===== config.mk =====
export PLATFORM = asap7
export DESIGN_NAME = cpu_multicycle_flat
export DESIGN_NICKNAME = d
export VERILOG_FILES = /design/src/rtl/cpu_multicycle_pkg.sv /design/src/rtl/cpu_multicycle_if.sv /design/src/rtl/cpu_regfile.sv /design/src/rtl/cpu_multicycle.sv /design/src/flat_wrapper.sv
export SDC_FILE = /design/constraint.sdc
export NUM_CORES = 2
export LEC_CHECK = 0
export ABC_CLOCK_PERIOD_IN_PS = 17600
export BUFFER_PORTS_ARGS = -buffer_cell BUFx2_ASAP7_75t_R
export CAP_MARGIN = 20
export CORE_UTILIZATION = 25
export CORNER = TC
export CTS_CLUSTER_SIZE = 16
export DETAILED_ROUTE_END_ITERATION = 6
export HOLD_SLACK_MARGIN = 3.0
export RECOVER_POWER = 50
export SYNTH_ARGS = -nofsm -noshare
export SYNTH_HDL_FRONTEND = slang
export SYNTH_SLANG_ARGS = --single-unit

===== constraint.sdc =====
# times in ps, capacitances in fF
create_clock -name clk_i -period 17600 [get_ports clk_i]
set_input_delay 3520 -clock clk_i [delete_from_list [all_inputs] [get_ports clk_i]]
set_output_delay 3520 -clock clk_i [all_outputs]
set_load 2 [all_outputs]

===== src/rtl/cpu_multicycle_pkg.sv =====
// Shared encodings for cpu_multicycle: opcodes, funct fields, FSM states and ALU operations.
// The MUL state only exists when CPU_MULTICYCLE_MUL_EN is defined.
package cpu_multicycle_pkg;

  localparam logic [6:0] OP_R = 7'b0110011;
  localparam logic [6:0] OP_I = 7'b0010011;

  localparam logic [2:0] F3_ADD_SUB = 3'b000;
  localparam logic [2:0] F3_SLL     = 3'b001;
  localparam logic [2:0] F3_XOR     = 3'b100;
  localparam logic [2:0] F3_SR      = 3'b101;
  localparam logic [2:0] F3_OR      = 3'b110;
  localparam logic [2:0] F3_AND     = 3'b111;

  localparam logic [6:0] F7_BASE   = 7'b0000000;
  localparam logic [6:0] F7_ALT    = 7'b0100000;
  localparam logic [6:0] F7_MULDIV = 7'b0000001;

  // srai carries 010000 in ir[31:26]; ir[25] is the top shamt bit at XLEN = 64
  localparam logic [5:0] F6_SRAI = 6'b010000;

  typedef enum logic [2:0] {
    S_FETCH  = 3'd0,
    S_DECODE = 3'd1,
    S_WB     = 3'd2,
    S_HALT   = 3'd3
`ifdef CPU_MULTICYCLE_MUL_EN
    ,
    S_MUL    = 3'd4
`endif
  } state_e;

  typedef enum logic [2:0] {
    ALU_ADD,
    ALU_SUB,
    ALU_SLL,
    ALU_XOR,
    ALU_OR,
    ALU_AND,
    ALU_SRA,
    ALU_MUL
  } alu_op_e;

endpackage


===== src/rtl/cpu_multicycle_if.sv =====
// Instruction-fetch handshake, retire trace and status of cpu_multicycle.
// imem: the core holds imem_req_o and a stable imem_addr_o until a cycle with imem_ready_i = 1, when imem_rdata_i is taken.
interface cpu_multicycle_if #(
  parameter int XLEN = 32
);
  import cpu_multicycle_pkg::*;

  logic            imem_req_o;
  logic [XLEN-1:0] imem_addr_o;
  logic            imem_ready_i;
  logic [31:0]     imem_rdata_i;
  logic            retire_valid_o;
  logic [XLEN-1:0] retire_pc_o;
  logic [4:0]      retire_rd_o;
  logic [XLEN-1:0] retire_data_o;
  logic            halted_o;
  state_e          state;

  modport master (
    output imem_req_o, imem_addr_o, retire_valid_o, retire_pc_o, retire_rd_o,
           retire_data_o, halted_o, state,
    input  imem_ready_i, imem_rdata_i
  );

  modport slave (
    input  imem_req_o, imem_addr_o, retire_valid_o, retire_pc_o, retire_rd_o,
           retire_data_o, halted_o, state,
    output imem_ready_i, imem_rdata_i
  );

endinterface


===== src/rtl/cpu_regfile.sv =====
// NUM_REGS x XLEN register file: two asynchronous read ports, one synchronous write port.
// x0 is never written and always reads as zero.
module cpu_regfile #(
  parameter int XLEN     = 32,
  parameter int NUM_REGS = 32
) (
  input  logic                        clk,
  input  logic                        rst,
  input  logic [$clog2(NUM_REGS)-1:0] raddr_a,
  output logic [XLEN-1:0]             rdata_a,
  input  logic [$clog2(NUM_REGS)-1:0] raddr_b,
  output logic [XLEN-1:0]             rdata_b,
  input  logic                        we,
  input  logic [$clog2(NUM_REGS)-1:0] waddr,
  input  logic [XLEN-1:0]             wdata
);

  logic [XLEN-1:0] regs [NUM_REGS];

  always_ff @(posedge clk or posedge rst) begin
    if (rst) begin
      for (int i = 0; i < NUM_REGS; i++) regs[i] <= '0;
    end else if (we && (waddr != '0)) begin
      regs[waddr] <= wdata;
    end
  end

  assign rdata_a = (raddr_a == '0) ? '0 : regs[raddr_a];
  assign rdata_b = (raddr_b == '0) ? '0 : regs[raddr_b];

endmodule


===== src/rtl/cpu_multicycle.sv =====
// Multi-cycle RV32 integer-subset core: FETCH -> DECODE -> WB, illegal instructions park it in HALT.
// Define CPU_MULTICYCLE_MUL_EN to make mul legal, executed by an XLEN-cycle shift-add MUL state.
module cpu_multicycle
  import cpu_multicycle_pkg::*;
#(
  parameter int              XLEN     = 32,
  parameter int              NUM_REGS = 32,
  parameter logic [XLEN-1:0] RESET_PC = '0
) (
  input logic              clk_i,
  input logic              rst_i,
  cpu_multicycle_if.master bus
);

  localparam int SHW = $clog2(XLEN);
  localparam int AW  = $clog2(NUM_REGS);

  state_e          state_q, state_d;
  logic [XLEN-1:0] pc_q;
  logic [31:0]     ir_q;
  logic [XLEN-1:0] result_q;

  logic [6:0]      opcode, funct7;
  logic [2:0]      funct3;
  logic [4:0]      rd, rs1, rs2;
  logic [XLEN-1:0] rs1_val, rs2_val, imm_sext, op_a, op_b, alu_result;
  logic [SHW-1:0]  shamt;
  alu_op_e         alu_op;
  logic            legal, use_imm, uses_rs2, wb_en;

  assign opcode   = ir_q[6:0];
  assign rd       = ir_q[11:7];
  assign funct3   = ir_q[14:12];
  assign rs1      = ir_q[19:15];
  assign rs2      = ir_q[24:20];
  assign funct7   = ir_q[31:25];
  assign imm_sext = {{(XLEN-12){ir_q[31]}}, ir_q[31:20]};

  cpu_regfile #(.XLEN(XLEN), .NUM_REGS(NUM_REGS)) u_regfile (
    .clk     (clk_i),
    .rst     (rst_i),
    .raddr_a (rs1[AW-1:0]),
    .rdata_a (rs1_val),
    .raddr_b (rs2[AW-1:0]),
    .rdata_b (rs2_val),
    .we      (wb_en),
    .waddr   (rd[AW-1:0]),
    .wdata   (result_q)
  );

  // Register indices are range-checked here, so the regfile only ever sees in-range addresses.
  always_comb begin
    alu_op   = ALU_ADD;
    legal    = 1'b0;
    use_imm  = 1'b0;
    uses_rs2 = 1'b0;
    case (opcode)
      OP_R: begin
        uses_rs2 = 1'b1;
        legal    = 1'b1;
        case ({funct7, funct3})
          {F7_BASE, F3_ADD_SUB}: alu_op = ALU_ADD;
          {F7_ALT,  F3_ADD_SUB}: alu_op = ALU_SUB;
          {F7_BASE, F3_SLL}:     alu_op = ALU_SLL;
          {F7_BASE, F3_XOR}:     alu_op = ALU_XOR;
          {F7_BASE, F3_OR}:      alu_op = ALU_OR;
          {F7_BASE, F3_AND}:     alu_op = ALU_AND;
`ifdef CPU_MULTICYCLE_MUL_EN
          {F7_MULDIV, F3_ADD_SUB}: alu_op = ALU_MUL;
`endif
          default:               legal  = 1'b0;
        endcase
      end
      OP_I: begin
        use_imm = 1'b1;
        case (funct3)
          F3_ADD_SUB: legal = 1'b1;
          F3_SR: begin
            alu_op = ALU_SRA;
            legal  = (ir_q[31:26] == F6_SRAI) && ((ir_q[25:20] >> SHW) == 6'd0);
          end
          default: legal = 1'b0;
        endcase
      end
      default: legal = 1'b0;
    endcase
    if (({1'b0, rd} >= 6'(NUM_REGS)) || ({1'b0, rs1} >= 6'(NUM_REGS)) ||
        (uses_rs2 && ({1'b0, rs2} >= 6'(NUM_REGS)))) begin
      legal = 1'b0;
    end
  end

  assign op_a  = rs1_val;
  assign op_b  = use_imm ? imm_sext : rs2_val;
  assign shamt = op_b[SHW-1:0];

  // mul starts from a zero accumulator; the MUL state builds the product in result_q
  always_comb begin
    alu_result = '0;
    case (alu_op)
      ALU_ADD: alu_result = op_a + op_b;
      ALU_SUB: alu_result = op_a - op_b;
      ALU_SLL: alu_result = op_a << shamt;
      ALU_XOR: alu_result = op_a ^ op_b;
      ALU_OR:  alu_result = op_a | op_b;
      ALU_AND: alu_result = op_a & op_b;
      ALU_SRA: alu_result = $signed(op_a) >>> shamt;
      default: alu_result = '0;
    endcase
  end

`ifdef CPU_MULTICYCLE_MUL_EN
  logic [XLEN-1:0] mcand_q, mplier_q;
  logic [SHW-1:0]  mul_cnt_q;
  logic            mul_last;

  assign mul_last = (mul_cnt_q == SHW'(XLEN - 1));

  always_ff @(posedge clk_i or posedge rst_i) begin
    if (rst_i) begin
      mcand_q   <= '0;
      mplier_q  <= '0;
      mul_cnt_q <= '0;
    end else if (state_q == S_DECODE) begin
      mcand_q   <= op_a;
      mplier_q  <= op_b;
      mul_cnt_q <= '0;
    end else if (state_q == S_MUL) begin
      mcand_q   <= mcand_q << 1;
      mplier_q  <= mplier_q >> 1;
      mul_cnt_q <= mul_cnt_q + 1'b1;
    end
  end
`endif

  always_ff @(posedge clk_i or posedge rst_i) begin
    if (rst_i) state_q <= S_FETCH;
    else       state_q <= state_d;
  end

  always_comb begin
    state_d = state_q;
    case (state_q)
      S_FETCH:  if (bus.imem_ready_i) state_d = S_DECODE;
      S_DECODE: begin
        if (!legal) state_d = S_HALT;
`ifdef CPU_MULTICYCLE_MUL_EN
        else if (alu_op == ALU_MUL) state_d = S_MUL;
`endif
        else state_d = S_WB;
      end
`ifdef CPU_MULTICYCLE_MUL_EN
      S_MUL:    if (mul_last) state_d = S_WB;
`endif
      S_WB:     state_d = S_FETCH;
      S_HALT:   state_d = S_HALT;
      default:  state_d = S_FETCH;
    endcase
  end

  always_ff @(posedge clk_i or posedge rst_i) begin
    if (rst_i) begin
      pc_q     <= RESET_PC;
      ir_q     <= '0;
      result_q <= '0;
    end else begin
      if ((state_q == S_FETCH) && bus.imem_ready_i) ir_q <= bus.imem_rdata_i;
      if (state_q == S_DECODE) result_q <= alu_result;
`ifdef CPU_MULTICYCLE_MUL_EN
      if ((state_q == S_MUL) && mplier_q[0]) result_q <= result_q + mcand_q;
`endif
      if (state_q == S_WB) pc_q <= pc_q + XLEN'(4);
    end
  end

  assign wb_en = (state_q == S_WB) && (rd != 5'd0);

  // Request is masked while reset is held so it first rises on the cycle after release.
  assign bus.imem_req_o     = (state_q == S_FETCH) && !rst_i;
  assign bus.imem_addr_o    = pc_q;
  assign bus.retire_valid_o = (state_q == S_WB);
  assign bus.retire_pc_o    = (state_q == S_WB) ? pc_q : '0;
  assign bus.retire_rd_o    = (state_q == S_WB) ? rd : 5'd0;
  assign bus.retire_data_o  = (state_q == S_WB) ? result_q : '0;
  assign bus.halted_o       = (state_q == S_HALT);
  assign bus.state          = state_q;

endmodule


===== src/flat_wrapper.sv =====
// flat-port wrapper written by rule: the top's interface ports become plain ports
module cpu_multicycle_flat import cpu_multicycle_pkg::*;
#(
  parameter int              XLEN     = 32,
  parameter int              NUM_REGS = 32,
  parameter logic [XLEN-1:0] RESET_PC = '0
)
  (clk_i, rst_i, bus_imem_req_o, bus_imem_addr_o, bus_retire_valid_o, bus_retire_pc_o, bus_retire_rd_o, bus_retire_data_o, bus_halted_o, bus_state, bus_imem_ready_i, bus_imem_rdata_i);
  cpu_multicycle_if #(.XLEN(XLEN)) bus_i ();
  input logic clk_i;
  input logic rst_i;
  output wire logic [$bits(bus_i.imem_req_o)-1:0] bus_imem_req_o;
  output wire logic [$bits(bus_i.imem_addr_o)-1:0] bus_imem_addr_o;
  output wire logic [$bits(bus_i.retire_valid_o)-1:0] bus_retire_valid_o;
  output wire logic [$bits(bus_i.retire_pc_o)-1:0] bus_retire_pc_o;
  output wire logic [$bits(bus_i.retire_rd_o)-1:0] bus_retire_rd_o;
  output wire logic [$bits(bus_i.retire_data_o)-1:0] bus_retire_data_o;
  output wire logic [$bits(bus_i.halted_o)-1:0] bus_halted_o;
  output wire logic [$bits(bus_i.state)-1:0] bus_state;
  input wire logic [$bits(bus_i.imem_ready_i)-1:0] bus_imem_ready_i;
  input wire logic [$bits(bus_i.imem_rdata_i)-1:0] bus_imem_rdata_i;
  assign bus_imem_req_o = bus_i.imem_req_o;
  assign bus_imem_addr_o = bus_i.imem_addr_o;
  assign bus_retire_valid_o = bus_i.retire_valid_o;
  assign bus_retire_pc_o = bus_i.retire_pc_o;
  assign bus_retire_rd_o = bus_i.retire_rd_o;
  assign bus_retire_data_o = bus_i.retire_data_o;
  assign bus_halted_o = bus_i.halted_o;
  assign bus_state = bus_i.state;
  assign bus_i.imem_ready_i = bus_imem_ready_i;
  assign bus_i.imem_rdata_i = bus_imem_rdata_i;
  cpu_multicycle #(.XLEN(XLEN), .NUM_REGS(NUM_REGS), .RESET_PC(RESET_PC)) u_core (.clk_i(clk_i), .rst_i(rst_i), .bus(bus_i));
endmodule

===== asap7_excerpts/config.mk =====
# Some lines of asap7/config.mk
# The design's config.mk overrides what is set with ?=.
export DONT_USE_CELLS          = *x1p*_ASAP7* *xp*_ASAP7*
export DONT_USE_CELLS          += SDF* ICG*
export IO_PLACER_H             ?= M4
export IO_PLACER_V             ?= M5
export PLACE_DENSITY ?= 0.60
export MIN_ROUTING_LAYER       ?= M2
export MIN_CLK_ROUTING_LAYER   ?= M4
export MAX_ROUTING_LAYER       ?= M7

===== asap7_excerpts/tech.lef =====
# Some lines of asap7/lef/asap7_tech_1x_201209.lef
LAYER M2
  TYPE ROUTING ;
  DIRECTION HORIZONTAL ;
  WIDTH 0.018 ;
  PITCH 0.045 0.036 ;
END M2
LAYER M3
  TYPE ROUTING ;
  DIRECTION VERTICAL ;
  PITCH 0.036 ;
  WIDTH 0.018 ;
END M3
LAYER M4
  TYPE ROUTING ;
  DIRECTION HORIZONTAL ;
  PITCH 0.048 ;
  WIDTH 0.024 ;
END M4
LAYER M5
  TYPE ROUTING ;
  DIRECTION VERTICAL ;
  PITCH 0.048 ;
  WIDTH 0.024 ;
END M5
LAYER M6
  TYPE ROUTING ;
  DIRECTION HORIZONTAL ;
  PITCH 0.064 ;
  WIDTH 0.032 ;
END M6
LAYER M7
  TYPE ROUTING ;
  DIRECTION VERTICAL ;
  PITCH 0.064 ;
  WIDTH 0.032 ;
  TYPE ROUTING ;
  DIRECTION VERTICAL ;
END M7
# Some lines of asap7/lef/asap7sc7p5t_28_R_1x_220121a.lef
SITE asap7sc7p5t
  CLASS CORE ;
  SIZE 0.054 BY 0.270 ;
END asap7sc7p5t

===== asap7_excerpts/setRC.tcl =====
# Some lines of asap7/setRC.tcl
# kohm/um and fF/um, for estimates until the routed wires are extracted.
set_layer_rc -layer M2 -resistance 4.62311E-02 -capacitance 1.84542E-01
set_layer_rc -layer M3 -resistance 3.63251E-02 -capacitance 1.53955E-01
set_layer_rc -layer M4 -resistance 2.03083E-02 -capacitance 1.89434E-01
set_layer_rc -layer M5 -resistance 1.93005E-02 -capacitance 1.71593E-01
set_layer_rc -layer M6 -resistance 1.18619E-02 -capacitance 1.76146E-01
set_layer_rc -layer M7 -resistance 1.25311E-02 -capacitance 1.47030E-01
set_wire_rc -signal -resistance 3.23151E-02 -capacitance 1.73323E-01
set_wire_rc -clock -resistance 5.13971E-02 -capacitance 1.44549E-01

===== asap7_excerpts/cells.lib =====
/* Parts of the Liberty data used for synthesis and timing (excerpt, values as in the source). It
   holds, for a selection of cell families, the type with the most total area after synthesis. It
   also covers part of the worst setup path after synthesis. Some of that path's arcs have their
   delay table, in full. The other tables are samples, cut to their first index points. Units and
   nominal conditions, the same in each file, are given once. Everything else is left out. */
/* asap7/lib/NLDM/asap7sc7p5t_AO_RVT_TT_nldm_211120.lib.gz */
library (asap7sc7p5t_AO_RVT_TT_nldm_211120) {
  delay_model : table_lookup;
  capacitive_load_unit (1,ff);
  leakage_power_unit : "1pW";
  time_unit : "1ps";
  voltage_unit : "1V";
  nom_temperature : 25;
  nom_voltage : 0.7;
  operating_conditions (PVT_0P7V_25C) {
    process : 1;
    temperature : 25;
    voltage : 0.7;
  }
  cell (AO21x1_ASAP7_75t_R) {
    area : 0.08748;
    leakage_power () {
      value : 121.333;
    }
    pin (Y) {
      direction : output;
      function : "(A1 * A2) + (B)";
    }
    pin (A1) {
      direction : input;
      capacitance : 0.556025;
    }
    pin (A2) {
      direction : input;
      capacitance : 0.57002;
    }
    pin (B) {
      direction : input;
      capacitance : 0.570737;
    }
  }
}
/* asap7/lib/NLDM/asap7sc7p5t_INVBUF_RVT_TT_nldm_220122.lib.gz */
library (asap7sc7p5t_INVBUF_RVT_TT_nldm_211120) {
  lu_table_template (delay_template_7x7_x1) {
    variable_1 : input_net_transition;
    variable_2 : total_output_net_capacitance;
  }
  cell (BUFx2_ASAP7_75t_R) {
    area : 0.0729;
    leakage_power () {
      value : 136.426;
    }
    pin (Y) {
      direction : output;
      function : "A";
    }
    pin (A) {
      direction : input;
      capacitance : 0.534279;
    }
  }
  cell (INVx1_ASAP7_75t_R) {
    area : 0.04374;
    pin (Y) {
      direction : output;
      function : "!A";
      timing () {
        related_pin : "A";
        timing_sense : negative_unate;
        timing_type : combinational;
        cell_rise (delay_template_7x7_x1) {
          index_1 ("5, 10, 20, 40, 80, 160, 320");
          index_2 ("0.72, 1.44, 2.88, 5.76, 11.52, 23.04, 46.08");
          values ( \
            "6.90715, 9.84125, 15.5755, 26.9756, 49.6911, 95.0852, 185.841", \
            "8.69936, 11.6159, 17.3129, 28.738, 51.4415, 96.774, 187.526", \
            "11.5932, 15.2686, 21.1646, 32.4575, 55.0418, 100.506, 191.151", \
            "15.6899, 20.6986, 28.2361, 39.9619, 62.513, 107.798, 198.791", \
            "21.0838, 28.1233, 38.7407, 54.3196, 77.9532, 123.03, 213.516", \
            "28.5652, 38.3047, 53.061, 74.7708, 106.1, 154.007, 243.749", \
            "38.8422, 52.0426, 72.259, 102.852, 146.785, 210.057, 305.864" \
          );
        }
      }
    }
    pin (A) {
      direction : input;
      capacitance : 0.619928;
    }
  }
}
/* asap7/lib/NLDM/asap7sc7p5t_OA_RVT_TT_nldm_211120.lib.gz */
library (asap7sc7p5t_OA_RVT_TT_nldm_211120) {
  cell (OA21x2_ASAP7_75t_R) {
    area : 0.10206;
    leakage_power () {
      value : 177.822;
    }
    pin (Y) {
      direction : output;
      function : "(A1 * B) + (A2 * B)";
    }
    pin (A1) {
      direction : input;
      capacitance : 0.554684;
    }
    pin (A2) {
      direction : input;
      capacitance : 0.584891;
    }
    pin (B) {
      direction : input;
      capacitance : 0.572654;
    }
  }
}
/* asap7/lib/NLDM/asap7sc7p5t_SEQ_RVT_TT_nldm_220123.lib */
library (asap7sc7p5t_SEQ_RVT_TT_nldm_220123) {
  power_lut_template (passive_power_template_7x1) {
    variable_1 : input_transition_time;
  }
  cell (DFFASRHQNx1_ASAP7_75t_R) {
    area : 0.37908;
    leakage_power () {
      value : 288.555;
    }
    pin (QN) {
      direction : output;
      function : "IQN";
    }
    pin (CLK) {
      direction : input;
      capacitance : 0.462899;
      internal_power () {
        when : "(!D * !RESETN * !SETN * !QN)";
        rise_power (passive_power_template_7x1) {
          index_1 ("5, 10, 20");
          values ( \
            "0.267014, 0.264108, 0.259228" \
          );
        }
      }
    }
    pin (D) {
      direction : input;
      capacitance : 0.561679;
    }
    pin (RESETN) {
      direction : input;
      capacitance : 0.73979;
    }
    pin (SETN) {
      direction : input;
      capacitance : 1.07945;
    }
    ff (IQN,IQNN) {
      clear : "!SETN";
      clocked_on : "CLK";
      next_state : "!D";
      preset : "!RESETN";
    }
  }
}
/* asap7/lib/NLDM/asap7sc7p5t_SIMPLE_RVT_TT_nldm_211120.lib.gz */
library (asap7sc7p5t_SIMPLE_RVT_TT_nldm_211120) {
  lu_table_template (delay_template_7x7_x1) {
    variable_1 : input_net_transition;
    variable_2 : total_output_net_capacitance;
  }
  cell (AND3x1_ASAP7_75t_R) {
    area : 0.08748;
    pin (Y) {
      direction : output;
      function : "(A * B * C)";
      timing () {
        related_pin : "C";
        timing_sense : positive_unate;
        timing_type : combinational;
        cell_rise (delay_template_7x7_x1) {
          index_1 ("5, 10, 20, 40, 80, 160, 320");
          index_2 ("0.72, 1.44, 2.88, 5.76, 11.52, 23.04, 46.08");
          values ( \
            "23.3016, 27.0503, 33.5195, 45.324, 68.1895, 113.614, 204.341", \
            "24.2844, 28.0267, 34.4878, 46.3021, 69.1707, 114.61, 205.326", \
            "26.0358, 29.7683, 36.2138, 48.0218, 70.8849, 116.319, 207.043", \
            "28.9377, 32.7618, 39.3041, 51.1692, 74.0579, 119.489, 210.214", \
            "33.3822, 37.2865, 43.9505, 56.0574, 79.0223, 124.483, 215.224", \
            "39.6781, 43.7865, 50.6245, 62.7533, 85.8418, 131.498, 222.377", \
            "48.1156, 52.6303, 59.9047, 72.4038, 95.6326, 141.312, 232.267" \
          );
        }
      }
    }
    pin (A) {
      direction : input;
      capacitance : 0.589755;
    }
    pin (B) {
      direction : input;
      capacitance : 0.553015;
    }
    pin (C) {
      direction : input;
      capacitance : 0.55229;
    }
  }
  cell (NAND2x1_ASAP7_75t_R) {
    area : 0.08748;
    leakage_power () {
      value : 91.2355;
    }
    pin (Y) {
      direction : output;
      function : "(!A) + (!B)";
    }
    pin (A) {
      direction : input;
      capacitance : 0.990183;
    }
    pin (B) {
      direction : input;
      capacitance : 0.990331;
    }
  }
}

* Use of the excerpt's cells after synthesis
Cells by type:
- DFFASRHQNx1 | number 1088, total area 412.439 µm²
- NAND2x1 | number 1380, total area 120.722 µm²
- OA21x2 | number 1048, total area 106.959 µm²
- AO21x1 | number 721, total area 63.073 µm²
- BUFx2 | number 852, total area 62.111 µm²
- AND3x1 | number 363, total area 31.755 µm²
- INVx1 | number 669, total area 29.262 µm²
- types not in the excerpt (46) | number 2987, total area 335.413 µm²
- total | number 9108, total area 1161.734 µm²

* Slew, load and delay along the worst setup path after synthesis
OpenSTA, ideal clock, no wires.
Launch: path kind input -> output, input arrival 3520.0 ps
Arcs:
- INVx1 | pins A -> Y, edges fall -> rise, input transition 0.0 ps, load capacitance 805.45 fF, arc delay 3175.5 ps
- AND3x1 | pins C -> Y, edges rise -> rise, input transition 7000.1 ps, load capacitance 2.00 fF, arc delay 431.8 ps
At the end point: arrival 7127.3 ps, required time 14080.0 ps, setup slack 6952.7 ps

==> flow_summary.json <==
{
  "die_area_um2": 4924,
  "fin_crit_ps": 7254,
  "wl_per_cell_um": 3.901,
  "fin_skew_ps": 16.04,
  "diodes": 0,
  "areaGrowthSynthToFinish_pct": 5.621,
  "clk_latency_ps": 108,
  "slew_headroom_pct": -113.6,
  "worst_pin_slew_ps": 683.6,
  "post-route-period-util_pct": 41.22,
  "status": "finished, violations left",
  "layout_common_cells": "1380 x NAND2x1, 1088 x DFFASRHQNx1, 1088 x TIEHIx1, 1048 x OA21x2, 874 x OA211x2",
  "power.leakage_nw": 997.1,
  "io_buffers": 136,
  "grt_remaining_overflow": 0,
  "path_common_cell": "BUFx2",
  "synth_top_area_share_pct": 35.50,
  "cts_setup_buffers": 0,
  "syn_inst": 9108,
  "drv_cap": 3,
  "drtAntennaViolNets": 0,
  "synth_area_um2": 1162,
  "ctsHoldBuffers": 0,
  "ys.flop_type": "DFFASRHQNx1",
  "highest_layer": "M6",
  "rows": 252,
  "remaining_drc_errors": 0,
  "fp.dieW_um": 70.17,
  "avgSynthCellArea_um2": 0.1276,
  "dr_wl_m4_um": 6221,
  "drt_first_pass_iters": 7,
  "finalSetupTns_ps": 0,
  "cts_made_buffers": 78,
  "grt_pass1_vias": 77834,
  "htreeDepth": 3,
  "critPathSlowestCell": "INVx1",
  "layout_commonest_cell": "NAND2x1",
  "synth_warnings": 1,
  "synth_cell_type_count": 53,
  "hold_slack_ps": 57.27,
  "rsz0062_at_grt": "false",
  "synthTopCellsByArea": "DFFASRHQNx1 36%, NAND2x1 10%, OA21x2 9.2%",
  "grt_max_degree": 135,
  "synthArstFlopShare_pct": 100.0,
  "synth_top_area_cell": "DFFASRHQNx1",
  "hold_depth": 1,
  "path_cells": "BUFx2 -> INVx1 -> AND3x1 -> BUFx2",
  "start_kind": "input port",
  "hold_violations": 0,
  "ys_seq_elements": 1088,
  "final_cell_area_um2": 1227,
  "routed_wl_um": 40830,
  "wl_m3_um": 20240,
  "drive_gt1_share_pct": 31.11,
  "violations": "max-capacitance violations, max-slew violations",
  "track_usage_pct": 9.435,
  "fmax_ghz": 0.1379,
  "dp_hpwl_um": 25820,
  "vias": 97174,
  "via_per_inst": 9.285,
  "cp_data_required_time_ps": 14080,
  "cts_tree": "built",
  "synth-seq-area-share_pct": 35.50,
  "ctsResizeCount": 0,
  "drtIter0Drc": 2709,
  "worst-path-max-fanout": 26,
  "place_area_um2": 1192,
  "cp.arrival_ps": 3734,
  "cts.sinks": 1088,
  "grt_pass1_wl_um": 55570,
  "die_h_um": 70.17,
  "route.layer.m2.wl_um": 13570,
  "cts.clk_slew.worst_paths_ps": 14,
  "clockBufferDepth": 3,
  "fill_cells": 20491,
  "power.density_nw_per_um2": 142.9,
  "p_total_w": 0.0001753,
  "root_buffer": "BUFx16f",
  "vdd_drop_max_v": 0.00009850,
  "slowest_delay_ps": 114,
  "core_area_um2": 4633,
  "finalWeightedCongestion": 0.6093,
  "critPathKind": "input port to primary output",
  "setup_viol": 0,
  "maxSlewViolCount": 467,
  "io_pins": 142,
  "hp-class": "flip-flop to flip-flop",
  "start_util_pct": 25.07,
  "reg2reg_depth": 20,
  "worstSetupEndpointType": "primary output",
  "layout.nets": 9735
}
==> per-layer routing <==
| metal | up-vias | track usage, % |
|---|---|---|
| M1 | 31714 | - |
| M5 | 14 | 1.287 |
| M2 | 56255 | 21.52 |
| M4 | 559 | 3.128 |
| M7 | - | 0 |
| M6 | 0 | 0.05097 |
| M3 | 8632 | 19.80 |
==> area by class of cell <==
cell class	count	area [µm²]	share of cell area, %
inverters	672	29.67	2.418
multi-input cells	6416	648.2	52.83
clock inverters	9	2.172	0.1770
flip-flops and latches	1088	412.4	33.61
tie cells	1093	47.81	3.896
clock buffers	80	34.61	2.821
well taps	758	22.10	1.801
repair buffers	350	29.99	2.444
==> registers in the layout (all words and copies together) (netlist names) <==
| register | count |
|---|---|
| u_core.bus.imem_addr_o | 30 |
| u_core.bus.state | 2 |
| u_core.ir_q | 32 |
| u_core.result_q | 32 |
| u_core.u_regfile.regs | 992 |
==> power breakdown <==
group	total (W)	internal, W	switching (W)	leakage [nW]
Sequential	0.0000434	0.0000423	0.000000876	155
Combinational	0.0000574	0.0000197	0.0000370	783
Clock	0.0000745	0.0000453	0.0000291	58.8
Total	0.000175	0.000107	0.0000670	997
==> worst max-delay path: cells and delay by family <==
family / cells / cell delay, ps
AND/OR/NAND/NOR: 1 / 46
buffers and inverters: 3 / 154
==> metrics by stage <==
step	setup WS [ps]	instances	utilization, %
global route	10332	10466	26.48
detailed placement	10439	10377	25.72
CTS	10439	10466	26.52
finish	10346	10466	26.48
floorplan	6953	10199	-
global placement	10437	10376	25.72
==> worst paths after layout <==
| check | from | endpoint | slack (ps) |
|---|---|---|---|
| min in group asynchronous | rst_i | u_core.u_regfile.regs[1] | 3492 |
| max | rst_i | bus_imem_req_o | 10346 |
| max reg2reg | u_core.ir_q[16] | u_core.result_q[22] | 15995 |
| max in group asynchronous | rst_i | u_core.u_regfile.regs[50] | 13371 |
| min | u_core.result_q[31] | u_core.result_q[31] | 57 |
| min reg2reg | u_core.result_q[31] | u_core.result_q[31] | 57 |
==> cells in the mapped netlist (all sizes together) (124+ instances only) <==
| library cell | n |
|---|---|
| NAND2 | 1380 |
| DFFASRHQN | 1088 |
| OA21 | 1048 |
| BUF | 930 |
| OA211 | 874 |
| AO21 | 721 |
| INV | 672 |
| OR3 | 522 |
| AND3 | 365 |
| AND2 | 315 |
| AOI21 | 261 |
| NOR2 | 149 |
| OR2 | 124 |
==> logic make-up (layout without fill, tap and decap cells) <==
kind of cell,after synthesis,after routing,share of synthesized area [%]
buffers and inverters,1602,1111,8.692
AO/OA/AOI/OAI,3310,3310,31.36
XOR/XNOR,98,98,1.357
AND/OR/NAND/NOR,2989,2989,22.86
adder cells (fa/ha/maj),19,19,0.2209
flip-flops,1088,1088,35.50
other,2,1093,0.007530
Power figures use the tool's default switching activity.
